[config.mk]
export PLATFORM = ihp-sg13g2
export DESIGN_NAME = serial_adder
export DESIGN_NICKNAME = d
export VERILOG_FILES = /design/src/rtl/serial_adder.sv
export SDC_FILE = /design/constraint.sdc
export NUM_CORES = 1
export LEC_CHECK = 0
export ABC_AREA = 1
export BUFFER_PORTS_ARGS = -buffer_cell sg13g2_buf_2
export CAP_MARGIN = 20
export CELL_PAD_IN_SITES_DETAIL_PLACEMENT = 2
export CELL_PAD_IN_SITES_GLOBAL_PLACEMENT = 2
export CORE_ASPECT_RATIO = 0.75
export CORE_UTILIZATION = 39
export CTS_BUF_LIST = sg13g2_buf_8
export CTS_CLUSTER_SIZE = 7
export DETAILED_ROUTE_END_ITERATION = 12
export GPL_TIMING_DRIVEN = 0
export PLACE_DENSITY_LB_ADDON = 0.1
export SYNTH_ARGS = -nofsm -noshare
export SYNTH_HDL_FRONTEND = slang
export SYNTH_SLANG_ARGS = --single-unit
[constraint.sdc]
create_clock -name clk -period 1.7 [get_ports clk]
set_input_delay 0.34 -clock clk [delete_from_list [all_inputs] [get_ports clk]]
set_output_delay 0.34 -clock clk [all_outputs]
set_load 0.05 [all_outputs]
[src/rtl/serial_adder.sv]
// Bit-serial adder: shifts operands LSB-first through an external full-adder stage.
// Optional two's-complement overflow output is enabled with `define SERIAL_ADDER_OVF_EN.
module serial_adder #(
   parameter int WIDTH = 8
) (
   input  logic             clk,
   input  logic             rst,
   input  logic             start,
   input  logic [WIDTH-1:0] a,
   input  logic [WIDTH-1:0] b,
   input  logic             cin,
   output logic             fa_x,
   output logic             fa_y,
   output logic             fa_ci,
   input  logic             fa_s,
   input  logic             fa_co,
   output logic             busy,
   output logic             done,
   output logic [WIDTH-1:0] sum,
   output logic             cout
`ifdef SERIAL_ADDER_OVF_EN
  ,output logic             ovf
`endif
);

   localparam int CW = $clog2(WIDTH);
   localparam logic [CW-1:0] LAST = CW'(WIDTH - 1);

   typedef enum logic [1:0] {IDLE, RUN, DONE} state_t;

   state_t           state;
   logic [WIDTH-1:0] a_sr;
   logic [WIDTH-1:0] b_sr;
   logic [WIDTH-1:0] sum_sr;
   logic             carry;
   logic [CW-1:0]    cnt;

   // Full-adder operands come straight from registers, never from input ports.
   assign fa_x  = a_sr[0];
   assign fa_y  = b_sr[0];
   assign fa_ci = carry;

   // NOTE: all state is updated with non-blocking assignments so every register
   // samples pre-edge values, exactly as the hardware flops will.
   always_ff @(posedge clk or posedge rst) begin
      if (rst) begin
         state  <= IDLE;
         a_sr   <= '0;
         b_sr   <= '0;
         sum_sr <= '0;
         carry  <= 1'b0;
         cnt    <= '0;
         busy   <= 1'b0;
         done   <= 1'b0;
         sum    <= '0;
         cout   <= 1'b0;
`ifdef SERIAL_ADDER_OVF_EN
         ovf    <= 1'b0;
`endif
      end else begin
         case (state)
            IDLE, DONE: begin
               done <= 1'b0;
               if (start) begin
                  a_sr  <= a;
                  b_sr  <= b;
                  carry <= cin;
                  cnt   <= '0;
                  busy  <= 1'b1;
                  state <= RUN;
               end else begin
                  busy  <= 1'b0;
                  state <= IDLE;
               end
            end
            RUN: begin
               a_sr   <= a_sr >> 1;
               b_sr   <= b_sr >> 1;
               sum_sr <= {fa_s, sum_sr[WIDTH-1:1]};
               carry  <= fa_co;
               cnt    <= cnt + CW'(1);
               if (cnt == LAST) begin
                  // The MSB sum bit is still on fa_s, so assemble the final word here.
                  sum   <= {fa_s, sum_sr[WIDTH-1:1]};
                  cout  <= fa_co;
`ifdef SERIAL_ADDER_OVF_EN
                  ovf   <= carry ^ fa_co;
`endif
                  busy  <= 1'b0;
                  done  <= 1'b1;
                  state <= DONE;
               end
            end
            default: begin
               busy  <= 1'b0;
               done  <= 1'b0;
               state <= IDLE;
            end
         endcase
      end
   end

endmodule
==> results of run 1 <==
==> metal layers <==
metal   vias to the layer above  track usage  share of wire
Metal1                      813            -              -
Metal2                      709        0.178           0.56
Metal3                        4        0.111           0.44
Metal4                        0            0         0.0023
Metal5                        -            0              0
==> worst max-delay path: cells and delay by family (launching register included) <==
family                 cells  cell delay, ns
AND/OR/NAND/NOR            4            0.44
buffers and inverters      5            0.80
flip-flops                 1            0.20
==> cell usage in the layout, fill, tap and decap left out <==
| master | netlist | layout |
|---|---|---|
| mux2_1 | 5 | 5 |
| nand2_2 | 3 | 3 |
| dfrbpq_1 | 38 | 38 |
| buf_1 | 1 | 19 |
| a21oi_1 | 1 | 1 |
| buf_4 | 1 | 1 |
| o21ai_1 | 6 | 6 |
| inv_2 | 2 | 2 |
| nand3_1 | 24 | 24 |
| inv_1 | 8 | 10 |
| nand2_1 | 104 | 104 |
| buf_2 | 4 | 39 |
| nor2_1 | 4 | 4 |
| nor2_2 | 3 | 3 |
| buf_8 | 3 | 12 |
==> power by group through the flow <==
stage	Combinational, mW	Sequential (mW)	Clock (mW)
2_1_floorplan	0.738	2.13	0
3_3_place_gp	1.26	1.92	0
3_5_place_dp	1.40	1.94	0
4_1_cts	1.42	1.94	0.645
5_1_grt	1.55	1.97	0.689
6_report	1.39	1.93	0.636
==> cell type report <==
class | instances | share of cell area
Multi-Input combinational cell | 150 | 0.310
Clock buffer | 9 | 0.0539
Clock inverter | 2 | 0.00276
Inverter | 10 | 0.0147
Buffer | 9 | 0.0327
Sequential cell | 38 | 0.472
Timing Repair Buffer | 53 | 0.114
==> through the flow <==
stage                     setup slack (ns)   util
final                                0.150  0.496
after global routing                0.0251  0.496
after CTS                            0.132  0.496
after detailed placement             0.139  0.468
after global placement               0.153  0.451
after floorplan                      0.491      -
==> flip-flops by register name (all words and copies together), names as in the netlist <==
signal,count
cnt,3
fa_ci,1
cout,1
state,1
b_sr,8
done,1
sum,8
a_sr,8
sum_sr,7
==> cell families after synthesis <==
kind of cell,Yosys count,synth area share
flip-flops,38,0.569
multiplexers,5,0.0277
AO/OA/AOI/OAI,7,0.0194
AND/OR/NAND/NOR,138,0.326
buffers and inverters,19,0.0572
==> worst paths after layout <==
| check | from | to | slack (ns) |
|---|---|---|---|
| setup / recovery | state[0]$_DFFE_PP0P_ | a_sr[3]$_DFFE_PP0P_ | 0.15 |
| hold / removal | sum[7]$_DFFE_PP0P_ | sum[7]$_DFFE_PP0P_ | 0.29 |
| setup reg to reg | state[0]$_DFFE_PP0P_ | a_sr[3]$_DFFE_PP0P_ | 0.15 |
| hold reg to reg | sum[7]$_DFFE_PP0P_ | sum[7]$_DFFE_PP0P_ | 0.29 |
| max in group asynchronous | rst | sum[6]$_DFFE_PP0P_ | 0.64 |
| min in group asynchronous | rst | sum_sr[4]$_DFFE_PP0P_ | 0.50 |
==> results by group, run 1 <==
Outcome
  – Status: finished clean

Worst setup path
  – CP endpoint kind: flop
  – Slowest stage delay, CP: 0.20 ns
  – Crit Path Category: flop to flop
  – Critical-path top delay cell: dfrbpq_1
  – Crit-path max FO: 8
  – Critical path arrival: 1.60 ns
  – CP Launch Type: flop
  – CP most frequent cell: buf_1
  – Worst-path cell chain: buf_8, buf_1, nand2_2, nand2_2, buf_1, buf_8, buf_1, nand2_1, nand2_1
  – Worst path required time: 1.75 ns
  – Reg2Reg Depth: 9

Timing
  – Max-slew headroom: 0.904
  – Final TNS setup: 0 ns
  – Hold Vio Cnt, Final: 0
  – Worst Clk Skew: 0.00318 ns
  – Period Utilization, post-route: 0.912
  – Worst hold margin: 0.289 ns
  – Fmax achieved: 645 MHz
  – Minimum clock period: 1.55 ns
  – Slew @ Worst Pin: 0.242 ns
  – Final max-slew violation count: 0
  – RSZ-0062 raised after global routing: false
  – Max-fanout violation count: 0
  – Final setup violating endpoints: 0

Clock network
  – Num CTS Buffers: 9
  – Hold_buf cts: 0
  – Clk Latency, worst-skew pair: 0.17 ns
  – H-tree Lvls: 3
  – Clk buf depth: 2
  – Worst-path clk slew: 0.03 ns
  – TritonCTS clock tree: done
  – Post-CTS Resized: 0
  – Setup Fix Bufs, Post-CTS: 0
  – Root Driver: buf_8
  – CTS Sinks: 38

Synth
  – Post-synthesis sequential area ratio: 0.569
  – Cells after Synth: 207
  – Count leader, synth: nand2_1
  – Most frequent cells after synthesis: nand2_1, dfrbpq_1, nand3_1
  – Yosys top cell by area: dfrbpq_1
  – Syn. warnings: 1
  – Syn nets: 229
  – Top post-synthesis cells by area: dfrbpq_1, nand2_1, nand3_1
  – Avg Cell Area, Syn: 15.8 um2
  – Yosys reg bits: 38
  – Distinct cells, synth: 15
  – Yosys top cell area share: 0.569
  – Cell area after synthesis: 3270 um2
  – Top_reg_cell synth: dfrbpq_1

Pwr
  – Net Switching: 1.28 mW
  – Peak VDD IR: 9910 uV
  – Lkg Pwr: 267 nW
  – Int Pwr: 2.68 mW
  – Switching share of total power: 0.322
  – Seq pwr share: 0.488
  – Total power: 3.96 mW
  – Pwr Density: 1000 nW/um2
  – Clock Power Share: 0.161
  – Combinational share of power: 0.351

Finish
  – Area Growth Syn to Fin: 20.5%
  – Area of the multi-input gates: 1220 um2
  – Number of fill cells: 517
  – Diode count: 0
  – Nets: 293
  – FF+latch area: 1860 um2
  – Post-route cell area: 3940 um2
  – Share of cells above drive strength 1: 0.221
  – Post-Layout Cell Count: 271

Route
  – Drt initial violations: 54
  – WL final: 7.46 mm
  – Post-route ant nets: 0
  – Metal4 routed WL: 17 um
  – Metal2 WL: 4.16 mm
  – Metal3 routed WL: 3.27 mm
  – Vias per cell: 5.63
  – Via count: 1,526
  – DR WL/cell: 27.5 um
  – # DRC: 0
  – TritonRoute pass-1 iters: 4

Floorplan
  – # IOs: 36
  – Chip height: 114 um
  – Die extent in x: 141 um
  – Row cnt: 20
  – Starting Density: 0.411
  – Core area: 7950 um2
  – Tapcells: 0
  – Die Area: 16,100 um2

Min path
  – Worst min path class: flop to flop
  – Min-Delay Path Depth: 2

Global route
  – Vias in the first global route: 1,801
  – Largest net degree at the start of global routing: 9
  – GR Overflow Total: 0
  – First-pass GRT wire length: 11.9 mm
  – Total Routing Usage GR: 0.0700
  – Initial antenna violation count: 0

Placed design
  – I/O Buffers: 35
  – Placed cell areas: 3720 um2
  – Inst Count DP: 260
  – Post-DP HPWL: 5.83 mm
  – RePlAce Congestion: 0.473

Run
  – Maxcap violations: 0
Power figures use the tool's default switching activity.
==> run 2: changes to the inputs <==
- CORE_ASPECT_RATIO: 0.75 -> not set
- RECOVER_POWER: not set -> 50
==> run 2 against run 1 <==
First-iteration DRC count stayed put. Final area is 0.60% lower. Hold slack worse by 0.0046 ns. Non-clock buffer count stayed put. Die area is 0.42% lower. Critical path type unchanged. Critical endpoint unchanged. Largest power group unchanged.
==> results by group, run 2 (same netlist as run 1, synthesis figures left out) <==
Outcome
  – Status: finished clean

Route
  – Via count: 1,560 (+2.2%)
  – Drt initial violations: 54 (unchanged)
  – Metal4 routed WL: 43 um (+150%)
  – Vias per cell: 5.76 (+2.2%)
  – # DRC: 0 (unchanged)
  – Metal3 routed WL: 2.88 mm (-12%)
  – TritonRoute pass-1 iters: 4 (unchanged)
  – Post-route ant nets: 0 (unchanged)
  – DR WL/cell: 28.0 um (+1.9%)
  – Metal2 WL: 4.67 mm (+12%)
  – WL final: 7.60 mm (+1.9%)

Min path
  – Min-Delay Path Depth: 2 (unchanged)
  – Worst min path class: flop to flop
  – Worst Hold End: sum[6]$_DFFE_PP0P_
  – Hold path start: sum[6]$_DFFE_PP0P_

Placed design
  – Placed cell areas: 3720 um2 (unchanged)
  – Post-DP HPWL: 5.87 mm (+0.71%)
  – I/O Buffers: 35 (unchanged)
  – Inst Count DP: 260 (unchanged)
  – RePlAce Congestion: 0.470 (-0.51%)

Floorplan
  – Die Area: 16,000 um2 (-0.42%)
  – Tapcells: 0 (unchanged)
  – Core area: 7930 um2 (-0.23%)
  – Row cnt: 23 (+15%)
  – Chip height: 127 um (+11%)
  – Starting Density: 0.412 (+0.000941)
  – Die extent in x: 127 um (-10%)
  – # IOs: 36 (unchanged)

Timing
  – RSZ-0062 raised after global routing: false
  – Slew @ Worst Pin: 0.289 ns (+0.0475 ns)
  – Minimum clock period: 1.48 ns (-0.0745 ns)
  – Worst Clk Skew: 0.00203 ns (-0.00115 ns)
  – Max-fanout violation count: 0 (unchanged)
  – Final setup violating endpoints: 0 (unchanged)
  – Worst hold margin: 0.284 ns (-0.00456 ns)
  – Final TNS setup: 0 ns (unchanged)
  – Final max-slew violation count: 0 (unchanged)
  – Max-slew headroom: 0.885 (-0.0190)
  – Period Utilization, post-route: 0.868 (-0.0438)
  – Fmax achieved: 678 MHz (+5.0%)
  – Hold Vio Cnt, Final: 0 (unchanged)

Worst setup path
  – Critical-path top delay cell: dfrbpq_1
  – CP endpoint kind: flop
  – CP Launch Type: flop
  – Crit-path max FO: 8 (unchanged)
  – RR Startpoint: state[0]$_DFFE_PP0P_
  – Slowest stage delay, CP: 0.20 ns (about the same)
  – Cell count along the critical path: 9 (unchanged)
  – Worst path required time: 1.75 ns (about the same)
  – R2R Setup Slk: 0.22 ns (+0.07 ns)
  – Crit Path Category: flop to flop
  – Reg2Reg Depth: 9 (unchanged)
  – Worst-path cell chain: buf_8, buf_1, nand2_2, nand2_2, buf_2, buf_8, buf_1, nand2_1, nand2_1
  – CP top delay family: buffers and inverters
  – Crit path buffers/inverters: 5 (unchanged)
  – RR Endpoint: a_sr[3]$_DFFE_PP0P_
  – Worst setup path start: state[0]$_DFFE_PP0P_
  – Critical path arrival: 1.53 ns (-0.07 ns)

Global route
  – First-pass GRT wire length: 12.1 mm (+1.2%)
  – Initial antenna violation count: 0 (unchanged)
  – GR Overflow Total: 0 (unchanged)
  – Total Routing Usage GR: 0.0706 (+0.000593)
  – Vias in the first global route: 1,739 (-3.4%)
  – Largest net degree at the start of global routing: 9 (unchanged)

Finish
  – Diode count: 0 (unchanged)
  – Commonest non-fill, non-tap cell in the layout: nand2_1
  – Nets: 293 (unchanged)
  – Most frequent cells in the layout: nand2_1, dfrbpq_1, buf_1
  – Share of cells above drive strength 1: 0.173 (-0.0480)
  – Post-route cell area: 3920 um2 (-0.60%)
  – Post-Layout Cell Count: 271 (unchanged)
  – Biggest regs: a_sr (8), b_sr (8), sum (8)
  – Area Growth Syn to Fin: 19.8%
  – Number of fill cells: 541 (+4.6%)

Clock network
  – Clk buf depth: 2 (unchanged)
  – Hold_buf cts: 0 (unchanged)
  – Root Driver: buf_8
  – CTS Sinks: 38 (unchanged)
  – TritonCTS clock tree: done
  – H-tree Lvls: 3 (unchanged)
  – Num CTS Buffers: 9 (unchanged)
  – Setup Fix Bufs, Post-CTS: 0 (unchanged)
  – Clk Latency, worst-skew pair: 0.17 ns (about the same)
  – Worst-path clk slew: 0.03 ns (about the same)
  – Post-CTS Resized: 0 (unchanged)

Pwr
  – Pwr Density: 1000 nW/um2 (about the same)
  – Lkg Pwr: 262 nW (-1.9%)
  – Total power: 3.93 mW (-0.69%)
  – Peak VDD IR: 9570 uV (-3.5%)

Run
  – Maxcap violations: 0 (unchanged)
## run 2: changes by cell type in the layout (fill, tap and decap cells not counted)
cell,before,now
buf_2,39,26
buf_1,19,32
## run 2: per-layer routing
metal	share of wire	vias to the layer above	global-route usage
Metal5	0	-	0
Metal4	0.0057	0	0
Metal3	0.38	9	0.0920
Metal2	0.61	739	0.205
Metal1	-	812	-
## run 2: worst reg2reg max path, stage delays in order (launching register included)
cell and delay (ns):
dfrbpq_1 0.20, buf_8 0.09, buf_1 0.18, nand2_2 0.18, nand2_2 0.09, buf_2 0.16, buf_8 0.11, buf_1 0.19
nand2_1 0.11, nand2_1 0.05
## run 2: cell type report
class / instances / area (um2) / share of cell area
buffer: 9 / 129 / 0.0329
clock buffer: 9 / 212 / 0.0542
clock inverter: 2 / 10.9 / 0.00278
inverter: 10 / 58.1 / 0.0148
multi-input combinational: 150 / 1220 / 0.312
sequential: 38 / 1860 / 0.475
timing repair buffer: 53 / 425 / 0.108
## run 2: worst max path at each step
stage	endpoint
after CTS	a_sr[2]$_DFFE_PP0P_
after floorplan	a_sr[0]$_DFFE_PP0P_
after detailed placement	a_sr[2]$_DFFE_PP0P_
after global placement	b_sr[0]$_DFFE_PP0P_
final	a_sr[3]$_DFFE_PP0P_
after global routing	a_sr[3]$_DFFE_PP0P_
## run 2: where the power goes
| group | internal, mW | switching [mW] |
|---|---|---|
| registers | 1.79 | 0.140 |
| logic | 0.479 | 0.898 |
| clock network | 0.392 | 0.238 |
## run 2: metrics by stage
step,setup WS (ns),util
after global placement,0.156,0.452
final,0.225,0.494
after CTS,0.134,0.497
after floorplan,0.491,-
after global routing,0.0986,0.494
after detailed placement,0.161,0.469
